==> config.mk <==
export PLATFORM = asap7
export DESIGN_NAME = snake_game_ctrl
export DESIGN_NICKNAME = d
export VERILOG_FILES = /design/src/rtl/snake_game_ctrl.sv
export SDC_FILE = /design/constraint.sdc
export NUM_CORES = 1
export LEC_CHECK = 0
export ABC_AREA = 1
export BUFFER_PORTS_ARGS = -buffer_cell BUFx4_ASAP7_75t_R
export CAP_MARGIN = 20
export CORE_MARGIN = 1
export CORE_UTILIZATION = 51
export CORNER = BC
export CTS_CLUSTER_DIAMETER = 8
export DETAILED_ROUTE_END_ITERATION = 8
export GPL_ROUTABILITY_DRIVEN = 0
export HOLD_SLACK_MARGIN = 3.0
export PLACE_DENSITY_LB_ADDON = 0.12
export SYNTH_ARGS = -nofsm -noshare
export SYNTH_HDL_FRONTEND = slang
export SYNTH_SLANG_ARGS = --single-unit
==> constraint.sdc <==
# times in ps, capacitances in fF
create_clock -name clk -period 290 [get_ports clk]
set_input_delay 43.5 -clock clk [delete_from_list [all_inputs] [get_ports clk]]
set_output_delay 43.5 -clock clk [all_outputs]
set_load 0.5 [all_outputs]
==> src/rtl/snake_game_ctrl.sv <==
// rtl/snake_game_ctrl.sv - snake game top-level sequencer with lives, score and speed levels
//
// Purpose: sequences INIT/START/GENFOOD/RENDER/MOVE/END (optionally PAUSE), keeps score, lives and
// speed level, and drives the control strobes for the food generator, snake datapath and renderer.
// Optional feature: define GAME_PAUSE_EN to build the PAUSE state (pause_btn toggles RENDER<->PAUSE).
//
// Ports:
//   clk, rst_n       clock, asynchronous active-low reset
//   i_start_btn      start request (level)
//   i_pause_btn      pause toggle pulse (only used with GAME_PAUSE_EN)
//   i_dir_in         requested direction: 00 up, 01 right, 10 down, 11 left
//   i_food_ack       food generator placed new food
//   i_render_done    renderer finished the current frame
//   i_eaten, i_dead  head hit food / wall-or-body during MOVE
//   o_clear          board clear (INIT)
//   o_rst_game       snake respawn pulse (START)
//   o_food_req       food request (GENFOOD)
//   o_flash          frame refresh (RENDER, PAUSE)
//   o_move_en        advance snake one cell (MOVE)
//   o_dir_out        committed direction
//   o_score          current score (saturating)
//   o_lives          remaining lives
//   o_level          current speed level
//   o_game_over      game over (END)
//   o_state_out      state encoding for debug display
module snake_game_ctrl #(
    parameter int SCORE_W     = 8,
    parameter int LIVES       = 3,
    parameter int LIVES_W     = 2,
    parameter int TICK_W      = 24,
    parameter int BASE_PERIOD = 5_000_000,
    parameter int PERIOD_STEP = 500_000,
    parameter int MIN_PERIOD  = 1_000_000,
    parameter int LEVEL_SCORE = 8
) (
    input  logic               clk,
    input  logic               rst_n,
    input  logic               i_start_btn,
    input  logic               i_pause_btn,
    input  logic [1:0]         i_dir_in,
    input  logic               i_food_ack,
    input  logic               i_render_done,
    input  logic               i_eaten,
    input  logic               i_dead,
    output logic               o_clear,
    output logic               o_rst_game,
    output logic               o_food_req,
    output logic               o_flash,
    output logic               o_move_en,
    output logic [1:0]         o_dir_out,
    output logic [SCORE_W-1:0] o_score,
    output logic [LIVES_W-1:0] o_lives,
    output logic [3:0]         o_level,
    output logic               o_game_over,
    output logic [2:0]         o_state_out
);

    typedef enum logic [2:0] {
        S_INIT    = 3'b000,
        S_START   = 3'b001,
        S_GENFOOD = 3'b010,
        S_RENDER  = 3'b011,
        S_MOVE    = 3'b100,
        S_END     = 3'b101,
        S_PAUSE   = 3'b110
    } state_t;

    localparam logic [TICK_W-1:0]  P_MIN   = TICK_W'(MIN_PERIOD);
    localparam logic [TICK_W-1:0]  P_BASE  = TICK_W'(BASE_PERIOD);
    localparam logic [LIVES_W-1:0] P_LIVES = LIVES_W'(LIVES);

    // level = score / LEVEL_SCORE, saturating at 15
    function automatic logic [3:0] f_level(input logic [SCORE_W-1:0] s);
        int q;
        q = int'(s) / LEVEL_SCORE;
        if (q > 15) return 4'd15;
        return q[3:0];
    endfunction

    // Clamp is decided before subtracting so the period never wraps below MIN_PERIOD.
    function automatic logic [TICK_W-1:0] f_period(input logic [3:0] lvl);
        logic [TICK_W+3:0] dec;
        dec = (TICK_W+4)'(lvl) * (TICK_W+4)'(PERIOD_STEP);
        if (BASE_PERIOD <= MIN_PERIOD) return P_MIN;
        if (dec >= (TICK_W+4)'(BASE_PERIOD - MIN_PERIOD)) return P_MIN;
        return P_BASE - dec[TICK_W-1:0];
    endfunction

    state_t             r_state;
    state_t             w_next;
    logic [TICK_W-1:0]  r_tick;
    logic [TICK_W-1:0]  r_period;
    logic               r_rd_seen;
    logic [1:0]         r_dir;
    logic [1:0]         r_dir_req;
    logic [SCORE_W-1:0] r_score;
    logic [LIVES_W-1:0] r_lives;
    logic [3:0]         r_level;
    logic               r_clear;
    logic               r_rst_game;
    logic               r_food_req;
    logic               r_flash;
    logic               r_move_en;
    logic               r_game_over;

    logic               w_rd_any;
    logic               w_tick_done;
    logic               w_enter_render;
    logic [1:0]         w_dir_sel;
    logic [SCORE_W-1:0] w_score_inc;
    logic [LIVES_W-1:0] w_lives_dec;

`ifndef GAME_PAUSE_EN
    logic w_unused_pause;
    assign w_unused_pause = i_pause_btn;
`endif

    // render_done counts if latched earlier in this RENDER visit or present right now
    assign w_rd_any    = r_rd_seen | ((r_state == S_RENDER) & i_render_done);
    assign w_tick_done = (r_tick >= (r_period - TICK_W'(1)));
    // Returning from PAUSE is a resume, not a fresh entry: tick and period are kept.
    assign w_enter_render = (w_next == S_RENDER) && (r_state != S_RENDER) && (r_state != S_PAUSE);
    // A reversal of the committed direction is dropped; the previous legal request stands.
    assign w_dir_sel   = (i_dir_in == (r_dir ^ 2'b10)) ? r_dir_req : i_dir_in;
    assign w_score_inc = (&r_score) ? r_score : r_score + SCORE_W'(1);
    assign w_lives_dec = r_lives - LIVES_W'(1);

    always_comb begin
        w_next = r_state;
        case (r_state)
            S_INIT:    if (i_start_btn) w_next = S_START;
            S_START:   w_next = S_GENFOOD;
            S_GENFOOD: if (i_food_ack) w_next = S_RENDER;
            S_RENDER: begin
                if (w_tick_done && w_rd_any) w_next = S_MOVE;
`ifdef GAME_PAUSE_EN
                if (i_pause_btn) w_next = S_PAUSE;
`endif
            end
            S_MOVE: begin
                if (i_dead)       w_next = (w_lives_dec == '0) ? S_END : S_START;
                else if (i_eaten) w_next = S_GENFOOD;
                else              w_next = S_RENDER;
            end
            S_END:     if (i_start_btn) w_next = S_INIT;
`ifdef GAME_PAUSE_EN
            S_PAUSE:   if (i_pause_btn) w_next = S_RENDER;
`endif
            default:   w_next = S_INIT;
        endcase
    end

    always_ff @(posedge clk or negedge rst_n) begin
        if (!rst_n) begin
            r_state     <= S_INIT;
            r_tick      <= '0;
            r_period    <= f_period(4'd0);
            r_rd_seen   <= 1'b0;
            r_dir       <= 2'b01;
            r_dir_req   <= 2'b01;
            r_score     <= '0;
            r_lives     <= P_LIVES;
            r_level     <= '0;
            r_clear     <= 1'b1;
            r_rst_game  <= 1'b0;
            r_food_req  <= 1'b0;
            r_flash     <= 1'b0;
            r_move_en   <= 1'b0;
            r_game_over <= 1'b0;
        end else begin
            r_state <= w_next;

            if (r_state == S_RENDER)  r_tick <= r_tick + TICK_W'(1);
            else if (w_enter_render) r_tick <= '0;

            // Speed changes only at the start of a new RENDER visit.
            if (w_enter_render) r_period <= f_period(r_level);

            if (w_next == S_RENDER || w_next == S_PAUSE) r_rd_seen <= w_rd_any;
            else                                         r_rd_seen <= 1'b0;

            if (r_state == S_INIT && i_start_btn)              r_dir <= 2'b01;
            else if (r_state == S_RENDER && w_next == S_MOVE)  r_dir <= w_dir_sel;

            if (r_state == S_RENDER)     r_dir_req <= w_dir_sel;
            else if (r_state != S_PAUSE) r_dir_req <= r_dir;

            if (r_state == S_INIT && i_start_btn) begin
                r_score <= '0;
                r_lives <= P_LIVES;
                r_level <= '0;
            end else if (r_state == S_MOVE) begin
                if (i_dead) begin
                    r_lives <= w_lives_dec;
                end else if (i_eaten) begin
                    r_score <= w_score_inc;
                    r_level <= f_level(w_score_inc);
                end
            end

            r_clear     <= (w_next == S_INIT);
            r_rst_game  <= (w_next == S_START);
            r_food_req  <= (w_next == S_GENFOOD);
            r_flash     <= (w_next == S_RENDER) || (w_next == S_PAUSE);
            r_move_en   <= (w_next == S_MOVE);
            r_game_over <= (w_next == S_END);
        end
    end

    assign o_clear     = r_clear;
    assign o_rst_game  = r_rst_game;
    assign o_food_req  = r_food_req;
    assign o_flash     = r_flash;
    assign o_move_en   = r_move_en;
    assign o_game_over = r_game_over;
    assign o_dir_out   = r_dir;
    assign o_score     = r_score;
    assign o_lives     = r_lives;
    assign o_level     = r_level;
    assign o_state_out = r_state;

endmodule

## Word-level counts from Yosys, hierarchy flattened

Index checks and enable logic that the tools add are counted.

- Bitwise logic cells: 3
- Muxes and demuxes: 39
- Multipliers: 1
- Order comparisons: 3
- $add $sub $neg: 5
- Reduce and logical (&&, ||, !) cells: 19
- Equality and inequality tests: 16

Operators by type and width:

| kind | number |
|---|---|
| $mux W24 | 4 |
| $mux W8 | 5 |
| $add A24 B1 Y24 const B | 1 |
| $ge A24 B24 Y1 | 1 |
| $mux W4 | 6 |
| $sub A23 B23 Y24 const A | 1 |
| $sub A24 B1 Y24 const B | 1 |
| $ge A23 B22 Y1 const B | 1 |
| $mul A4 B14 Y18 const B | 1 |
| $mux W3 | 6 |
| $pmux W3 S6 | 1 |
| $mux W2 | 8 |
| $eq A3 B3 Y1 const B | 5 |
| $eq A3 B2 Y1 const B | 4 |
| $reduce_bool A2 Y1 | 6 |
| $mux W1 | 9 |
| $add A8 B1 Y8 const B | 1 |
| $reduce_and A8 Y1 | 1 |
| $eq A3 B1 Y1 const B | 2 |
| $logic_not A3 Y1 | 2 |
| $gt A5 B4 Y1 const B | 1 |
| $logic_and A1 B1 Y1 | 5 |
| $ne A2 B1 Y1 const B | 2 |
| $reduce_and A4 Y1 | 1 |
| 11 further kinds | 11 |

- Input bits: 10
- Bits in registers: 76
- Word-level logic and storage cells: 102
- Output and inout bits: 25

## Longest topological paths before layout

Gate-level depths: netlist (run 1).

- Depth after elaboration: 13
- Gate-level depth with buffers: 17

## Least setup slack after synthesis (run 1)

Ideal clock, no wire load.

- Path type: register to register
- Start: register r_period[13]
- End: register r_tick[18]
- Setup slack: -39.2 ps
- Cell stages (with the launch flop): 16
- Buffers on the path: 1
- Data required time: 274.5 ps
- Data arrival time: 313.7 ps
- Path through: DFFASRHQNx1 NAND2x2 NOR2x1 INVx1 NOR2x1 XOR2x2 NAND2x1 INVx1 NOR2x1 NAND3x1 AOI21x1 OAI21x1 AOI22x1 NAND2x2 BUFx6f OAI21x1

- Longest elaborated chain between the ends: 9

RTL lines:

| item | line | text |
|---|---|---|
| from (decl) | 92 | `logic [TICK_W-1:0] r_period;` |
| from (signal assigned) | 157 | `r_period <= f_period(4'd0);` |
| from (signal assigned) | 177 | `if (w_enter_render) r_period <= f_period(r_level);` |
| $sub A24 B1 Y24 | 120 | `assign w_tick_done = (r_tick >= (r_period - TICK_W'(1)));` |
| $ge A24 B24 Y1 | 120 |  |
| $logic_and A1 B1 Y1 | 135 | `if (w_tick_done && w_rd_any) w_next = S_MOVE;` |
| $mux W3 | 135 |  |
| $pmux W3 S6 | 130 | `case (r_state)` |
| $eq A3 B2 Y1 | 122 | `assign w_enter_render = (w_next == S_RENDER) && (r_state != S_RENDER) && (r_state != S_PAUSE);` |
| $logic_and A1 B1 Y1 (2 in a row) | 122 |  |
| $reduce_bool A2 Y1 (no source line) | n/a |  |
| to (signal assigned) | 173 | `if (r_state == S_RENDER) r_tick <= r_tick + TICK_W'(1);` |
| to (decl) | 91 | `logic [TICK_W-1:0] r_tick;` |

No other way between the ends.
A chain may end at the register's enable or synchronous reset.

## Worst setup path in the final report (run 1)

- Start: register r_period[10]
- End: register r_tick[11]

Same word-level chain as after synthesis.

==> impl_results.md, run 1 <==
- Fmax: 3.44 GHz
- # clock sinks: 65
- CP max FO: 6
- Placement Cell Area: 84.0 sq um
- Vias per cell: between 6 and 7
- Row cnt: 43
- Maximum clock insertion buffer count: 2
- Core area: 138 sq um
- Worst-path clk slew: approximately 19 ps
- Initial DRC Count: 68
- Final setup violation count: 11
- Antenna Violating Nets Remaining: 0
- Register area share after synthesis: 33.9%
- Htree depth: 3
- Maximum number of pins on one net before global-route repair: 52
- DRT Pass-1 Iters: 3
- Vias in the first global route: about 5k
- Max Cap Viol: 0
- Worst path required time: 323 ps
- Num CTS Buffers: 9
- Die area: 194 sq um
- Root buf cell: BUFx4
- Count of cell types in the netlist: 33
- Via count: 5140
- Final nets: around 740
- Number of synthesis warnings: 1
- Starting Density: 52.7%
- HP Class: in2async
- TritonCTS clock tree: built
- N_diodes: 0
- Slew @ Worst Pin: 123 ps
- Port Buffers: 33
- Final cell utilization of the core: between 60% and 70%
- RSZ-0062 raised after global routing: yes
- Critical path class: reg2reg
- Commonest cells after routing, fill and taps aside: 97 x INVx1, 78 x OAI21x1, 65 x DFFASRHQNx1, 65 x TIEHIx1, 56 x NAND2x1
- Grt ovf: 0
- Post-Syn Instances: a little under 600
- Post-synth top area share: 33.9%
- Top cells by area, synth: DFFASRHQNx1 34%, OAI21x1 13%, NAND2x1 7.0%
- Final Cell Area: 88.1 sq um
- Avg Inst Size Synth: 0.126 sq um
- Final slew viol count: 0
- Worst-Skew Late Latency: 48 ps
- DRC viols: 0
- Final hold vios: 0
- Failing checks: negative setup slack
- Final Skew: 3.23 ps
- DP HPWL: between 1000 and 1500 um
- Drt wl/cell: around 1.6 um
- Post-synth top area cell: DFFASRHQNx1
- First-pass GRT wire length: 2250 um
- VDD IR max: 7.47 mV
- Flops & latches, synth: 65
- CP Launch Type: flop
- CP Capture Type: flop
- Worst EP arrival: 324 ps
- Power Total: between 1500 and 2000 uW
- Layout cell share with drive strength beyond 1: between 20% and 30%
- PwrDens: 18900 nW/um^2
- Final worst path period share: 100%
- Most common cell after layout, fill and taps aside: INVx1
- Synthesized area: approximately 73 sq um
- Filler Cells Inserted: slightly below 800
- Worst slew margin: 61.7%
- Minimum clock period: 291 ps
- Total track usage: 8.91%
- Die Span Y: 13.9 um
- Die X: 13.9 um
- Outcome: finished, violations left
- Total Wirelength: 1310 um
- I/O pin cnt: 35
- P_leak: 0.0519 uW
- Synthesis-to-finish area growth: 21.2%
- Final worst setup slack: -0.519 ps
## sequential cells by signal, indices dropped and copies added, names as in the netlist, 2 cells and up
signal and cells:
r_period 13, o_level 4, o_lives 2, o_state_out 3
r_dir_req 2, o_dir_out 2, r_tick 24, o_score 8
## worst max-delay path, cell delays in order (launching register included)
cell and delay (ps):
DFFASRHQNx1 53, NAND2x2 19, NOR2x2 16, BUFx3 17
AOI21x1 15, OAI21x1 11, INVx1 11, OAI21x1 11
NOR2x1 15, NAND3x1 11, AOI21x1 13, OAI21x1 12
AOI22x1 20, NAND2x2 17, BUFx6f 20, OAI21x1 9
## synthesized netlist by cell type
library cell,instances
AND2x2,21
AND3x1,15
AND4x1,3
AND5x1,1
AO21x1,42
AO221x1,3
AO22x1,3
AO32x1,1
AOI21x1,28
AOI221x1,1
AOI22x1,4
BUFx2,22
BUFx3,2
BUFx6f,3
DFFASRHQNx1,65
INVx1,102
NAND2x1,58
NAND2x2,5
NAND3x1,23
NOR2x1,49
NOR2x2,3
NOR3x1,8
OA211x2,1
OA21x2,12
OAI21x1,78
OAI22x1,2
OR2x2,3
OR3x1,1
OR4x1,2
OR5x1,2
TIEHIx1,1
XNOR2x2,1
XOR2x2,12
## metrics by stage
| step | worst slack [ps] | TNS [ps] | hold slack, ps | cells |
|---|---|---|---|---|
| 4_1_cts | 0.0866 | 0 | 7.00 | 808 |
| 3_3_place_gp | 3.17 | 0 | 38.1 | 782 |
| 2_1_floorplan | -37.6 | -1240 | 17.7 | 641 |
| 3_5_place_dp | -0.799 | -3.15 | 38.6 | 782 |
| 5_1_grt | -13.9 | -456 | 12.5 | 816 |
| 6_report | -0.519 | -3.21 | 14.7 | 816 |
## routing by layer
| metal | track usage [%] | part of all wire (%) | wire length [um] |
|---|---|---|---|
| M2 | 19.1 | 38 | 499 |
| M6 | 0 | 0 | 0 |
| M5 | 2.55 | 1.9 | 25 |
| M4 | 2.07 | 6.0 | 79 |
| M7 | 0 | 0 | 0 |
| M3 | 19.5 | 54 | 708 |
## timing repair
item / in CTS / in global routing
gates cloned: 2 / 0
hold buffers: 0 / 1
hold endpoints to repair: 0 / 2
resized for setup: 12 / 9
setup buffers: 8 / 7
pin swaps: 13 / 26
endpoints found under the setup margin: 33 / 42
## cell type report
cell class                      instances  area, sq um  area share, %
Multi-Input combinational cell        382         41.8           47.5
Timing Repair Buffer                  100         10.0           11.3
Tie cell                               65         2.84           3.23
Sequential cell                        65         24.6           28.0
Inverter                              102         4.53           5.14
Clock buffer                           11         1.33           1.51
Clock inverter                          5        0.452          0.513
Tap cell                               86         2.51           2.85
## final timing paths
check                                            to                startpoint  slack [ps]  depth (start not counted)
max                          r_tick[11]$_DFFE_PN0P_  r_period[10]$_DFFE_PN0P_        -0.5                         15
min                           r_tick[9]$_DFFE_PN0P_                     rst_n          15                          2
max reg2reg                  r_tick[11]$_DFFE_PN0P_  r_period[10]$_DFFE_PN0P_        -0.5                         15
min reg2reg                  r_tick[16]$_DFFE_PN0P_    r_tick[16]$_DFFE_PN0P_          39                          1
max in group asynchronous  o_dir_out[0]$_DFFE_PN1P_                     rst_n         208                          2
min in group clk           r_dir_req[0]$_DFFE_PN1P_               i_dir_in[0]          30                          4
## cell families after synthesis
| kind of cell | Yosys count | share of synthesized area, % |
|---|---|---|
| and+or+nand+nor | 194 | 27.3 |
| AOI/OAI and AO/OA | 175 | 26.7 |
| buffers and inverters | 129 | 9.18 |
| DFF | 65 | 33.9 |
| xor gates and xnor gates | 13 | 2.87 |
| other | 1 | 0.0602 |
## power breakdown
part / internal, uW / total (uW) / switching, uW
combinational: 434 / 1060 / 630
clock: 124 / 266 / 142
sequential: 296 / 334 / 37.7
(Power assumes the default switching activity.)
==> inputs of run 2 (changes only) <==
- CORE_UTILIZATION: 51 -> 25
==> impl_results.md, run 2 (synthesis gave the netlist of run 1 again) <==
- CP max FO: 14
- CP Capture Type: flop
- Setup TNS: -45.2 ps
- Vias per cell: 6.08
- Worst path required time: 324 ps
- I/O pin cnt: 35
- Via count: 5183
- Starting Density: 25.5%
- Die Span Y: approximately 19 um
- Layout cell share with drive strength beyond 1: 24.6%
- CP Launch Type: flop
- Maximum number of pins on one net before global-route repair: 47
- WL M2: 690 um
- Drt wl/cell: about 1.8 um
- Minimum clock period: 293 ps
- Placement Cell Area: 86.0 sq um
- Total Wirelength: 1550 um
- Final Skew: 3.72 ps
- First-pass GRT wire length: 2480 um
- Vias in the first global route: 4971
- Die X: between 15 and 20 um
- Max layer used: M5
- Final worst path period share: 101%
- TritonCTS clock tree: built
- Row cnt: 62
- Max reg flops: 24
- DRT Pass-1 Iters: 3
- Initial DRC Count: 101
- Outcome: finished, violations left
- HP Class: in2async
- Worst EP arrival: 328 ps
- Critical path class: reg2reg
- Final slew viol count: 0
- Num CTS Buffers: 9
- Commonest cells after routing, fill and taps aside: 102 x INVx1, 78 x OAI21x1, 65 x DFFASRHQNx1, 65 x TIEHIx1, 58 x BUFx3
- Final cell utilization of the core: 31.1%
- Core area: 285 sq um
- P_leak: slightly above 0.05 uW
- Antenna Violating Nets Remaining: 0
- Final nets: between 700 and 800
- Max Cap Viol: 0
- Most common cell after layout, fill and taps aside: INVx1
- R2r setup slk: -3 ps
- PwrDens: 18300 nW/um^2
- Worst-Skew Late Latency: around 49 ps
- Worst slack at placement: -7.22 ps
- Final worst setup slack: -3.37 ps
- VDD IR max: 6.05 mV
- RSZ-0062 raised after global routing: yes
- Top reg by flops: r_tick
- WL M4: about 70 um
- Htree depth: 3
- Maximum clock insertion buffer count: 2
- Root buf cell: BUFx4
- Grt ovf: 0
- Failing checks: negative setup slack
- Die area: approximately 360 sq um
- DRC viols: 0
- Worst-path clk slew: around 19 ps
- # clock sinks: 65
- Final hold vios: 0
- Final setup violation count: 26
- Port Buffers: 33
- DP HPWL: 1230 um
- Fmax: ~3.4 GHz
- Slew @ Worst Pin: between 100 and 150 ps
- Routed wl M3: approximately 770 um
- Synthesis-to-finish area growth: 21.7%
- Total track usage: under 10%
- Worst slew margin: roughly three fifths
- Final Cell Area: 88.5 sq um
- N_diodes: 0
[run 2: worst max-delay path: stages (launching register included)]
cell,delay [ps]
DFFASRHQNx1,53
NAND2x2,20
NOR2x2,16
BUFx6f,17
AOI21x1,13
BUFx3,16
XOR2x2,24
NOR3x1,10
NAND3x1,13
NOR2x1,12
OAI21x1,12
AOI21x1,12
OAI22x1,12
BUFx6f,23
NAND3x1,12
NAND2x1,10
[run 2: repair_timing]
action                     in CTS  in global routing
setup endpoints to repair      37                 42
setup buffers                   3                  1
resized for setup               7                  2
hold buffers                    0                  1
pin swaps                       8                  4
hold endpoints to repair        0                  1
[run 2: metrics by stage]
stage	power, uW	hold WS (ps)	cells
2_1_floorplan	1150	17.7	641
3_3_place_gp	1350	37.9	833
3_5_place_dp	1360	38.0	833
4_1_cts	1640	3.41	851
5_1_grt	1690	8.83	853
6_report	1620	11.3	853
[run 2: layer usage]
layer  GRT usage [%]  vias to the layer above
M6                 0                        0
M1                 -                     2095
M5             0.970                        0
M7                 0                        -
M4              1.59                       18
M2              12.6                     2941
M3              10.9                      129
[run 2: power breakdown]
group | total (uW) | switching, uW | internal [uW] | leakage [uW]
sequential | 334 | 37.9 | 296 | 0.00682
combinational | 1030 | 623 | 403 | 0.0430
clock | 256 | 146 | 110 | 0.00129
total | 1620 | 808 | 809 | 0.0511
[run 2: layout make-up]
class / instances / area, sq um
tie cells: 65 / 2.84
inverters: 102 / 4.46
well taps: 124 / 3.62
fillers: 1400 / 196
clock inverters: 5 / 0.481
clock buffers: 10 / 1.15
flip-flops and latches: 65 / 24.6
multi-input cells: 382 / 41.6
repair buffers: 100 / 9.68
[run 2: path summary, 6_finish.rpt]
| check | start | end | depth (start not counted) |
|---|---|---|---|
| worst max-delay path | r_period[10]$_DFFE_PN0P_ | r_period[20]$_DFFE_PN0P_ | 15 |
| worst min-delay path | rst_n | r_tick[9]$_DFFE_PN0P_ | 2 |
| worst max register to register | r_period[10]$_DFFE_PN0P_ | r_period[20]$_DFFE_PN0P_ | 15 |
| worst min register to register | r_tick[2]$_DFFE_PN0P_ | r_tick[2]$_DFFE_PN0P_ | 1 |
| max in group asynchronous | rst_n | r_dir_req[0]$_DFFE_PN1P_ | 2 |
| min in group clk | i_render_done | r_rd_seen$_DFF_PN0_ | 4 |
==> inputs of run 3 (changes only) <==
- CORE_UTILIZATION: 25 -> 45
- SETUP_SLACK_MARGIN: default -> 30.0
==> impl_results.md, run 3 (synthesis gave the netlist of run 1 again) <==
- Final worst path period share: 100%
- Top reg by flops: r_tick
- Htree depth: 3
- Root buf cell: BUFx4
- # clock sinks: 65
- Commonest cells after routing, fill and taps aside: 97 x INVx1, 78 x OAI21x1, 65 x DFFASRHQNx1, 65 x TIEHIx1, 53 x NAND2x1
- Die X: approximately 15 um
- TritonCTS clock tree: built
- Power Total: 1640 uW
- Final Skew: around 3.1 ps
- Max Cap Viol: 0
- Drt wl/cell: between 1.5 and 2 um
- First-pass GRT wire length: 2230 um
- Via count: between 5k and 6k
- Most common cell after layout, fill and taps aside: INVx1
- HP Class: in2async
- Worst r2r src: r_period[14]$_DFFE_PN1P_
- Initial DRC Count: 70
- Antenna Violating Nets Remaining: 0
- Worst setup path startpoint: r_period[14]$_DFFE_PN1P_
- VDD IR max: 6.69 mV
- Non-filler cells, final: 816
- Outcome: finished, violations left
- Final cell utilization of the core: between 50% and 60%
- Final worst setup slack: -0.578 ps
- PwrDens: 18700 nW/um^2
- Slew @ Worst Pin: 123 ps
- Worst-Skew Late Latency: slightly below 50 ps
- Layout cell share with drive strength beyond 1: 25.1%
- Failing checks: negative setup slack
- Critical path class: reg2reg
- Fmax: 3.44 GHz
- Maximum clock insertion buffer count: 2
- CP Capture Type: flop
- Total Wirelength: 1340 um
- Grt ovf: 0
- DRT Pass-1 Iters: 3
- P_leak: about 0.05 uW
- Vias per cell: 6.35
- DP HPWL: 1060 um
- CP max FO: 11
- Vias in the first global route: about 5k
- DRC viols: 0
- Worst-path clk slew: between 15 and 20 ps
- Final Cell Area: slightly below 90 sq um
- Port Buffers: 33
- Final setup violation count: 8
- Maximum number of pins on one net before global-route repair: 50
- Filler Cells Inserted: 871
- I/O pin cnt: 35
- Synthesis-to-finish area growth: 20.8%
- Placement Cell Area: 84.2 sq um
- CP Launch Type: flop
- RSZ-0062 raised after global routing: yes
- Final nets: 729
- Row cnt: between 40 and 50
- Starting Density: 46.3%
- Max reg flops: 24
- Num CTS Buffers: 9
- Worst slew margin: 61.7%
- Total track usage: just over 8%
- N_diodes: 0
- Worst path required time: 323 ps
- Worst EP arrival: roughly 320 ps
- Final hold vios: 0
- Core area: 157 sq um
- Die Span Y: 14.7 um
- Die area: 216 sq um
- Final slew viol count: 0
- Inst Count DP: approximately 790
- Minimum clock period: 291 ps
## run 3: changes by cell type in the layout (fill, tap and decap cells not counted), moves of 2 or more
cell / change
BUFx3: -10
INVx1: -5
INVx2: +5
BUFx6f: +3
NAND2x1: -2
NAND2x2: +2
## run 3: worst paths after layout
kind	to	slack, ps	cells after the start
max	r_tick[9]$_DFFE_PN0P_	-0.6	14
min	r_tick[8]$_DFFE_PN0P_	17	2
max reg2reg	r_tick[9]$_DFFE_PN0P_	-0.6	14
min reg2reg	r_tick[2]$_DFFE_PN0P_	38	1
max in group asynchronous	r_tick[11]$_DFFE_PN0P_	190	3
min in group clk	r_rd_seen$_DFF_PN0_	30	4
## run 3: report_power, final
part	leakage [uW]	total (uW)	internal [uW]	switching, uW
Clock	0.00141	263	124	139
Combinational	0.0429	1040	419	625
Sequential	0.00682	334	296	37.8
Total	0.0511	1640	839	802
## run 3: repair_timing
item,in CTS,in global routing
pin swaps,5,6
hold buffers,0,1
resized for setup,11,9
setup buffers,5,5
hold endpoints to repair,0,1
cloned,1,0
endpoints found under the setup margin,48,48
## run 3: metrics by stage
step	setup WS [ps]	setup TNS, ps	hold WS, ps
after floorplan	-37.6	-1240	17.7
after global placement	-1.14	-4.09	38.0
after detailed placement	-3.99	-90.1	38.1
after global routing	-12.3	-350	14.1
after CTS	-2.12	-29.9	6.54
final	-0.578	-2.55	16.8
## run 3: routing by layer
metal / up-vias / track usage, % / wire [um]
M3: 183 / 16.9 / 691
M4: 23 / 2.46 / 91
M7: - / 0 / 0
M6: 0 / 0 / 0
M1: 2083 / - / -
M5: 0 / 1.90 / 25
M2: 2893 / 17.9 / 535
## run 3: layout make-up
class / count / area [sq um] / share of cell area [%]
clock buffer: 11 / 1.33 / 1.51
clock inverter: 5 / 0.452 / 0.515
inverter: 102 / 4.53 / 5.16
multi-input combinational: 382 / 42.0 / 47.8
sequential: 65 / 24.6 / 28.1
tap: 92 / 2.68 / 3.06
tie: 65 / 2.84 / 3.24
timing repair buffer: 94 / 9.36 / 10.7
## run 3: critical path, stage by stage (launching register included)
cell and delay (ps):
DFFASRHQNx1 50, NAND2x2 19, NOR2x2 18, BUFx3 17, AOI21x1 13, XOR2x2 32
NAND2x2 8, OAI21x1 10, AOI21x1 9, AOI21x1 12, OAI21x1 12, AOI22x1 21
NAND2x2 14, BUFx6f 21, OAI21x1 11
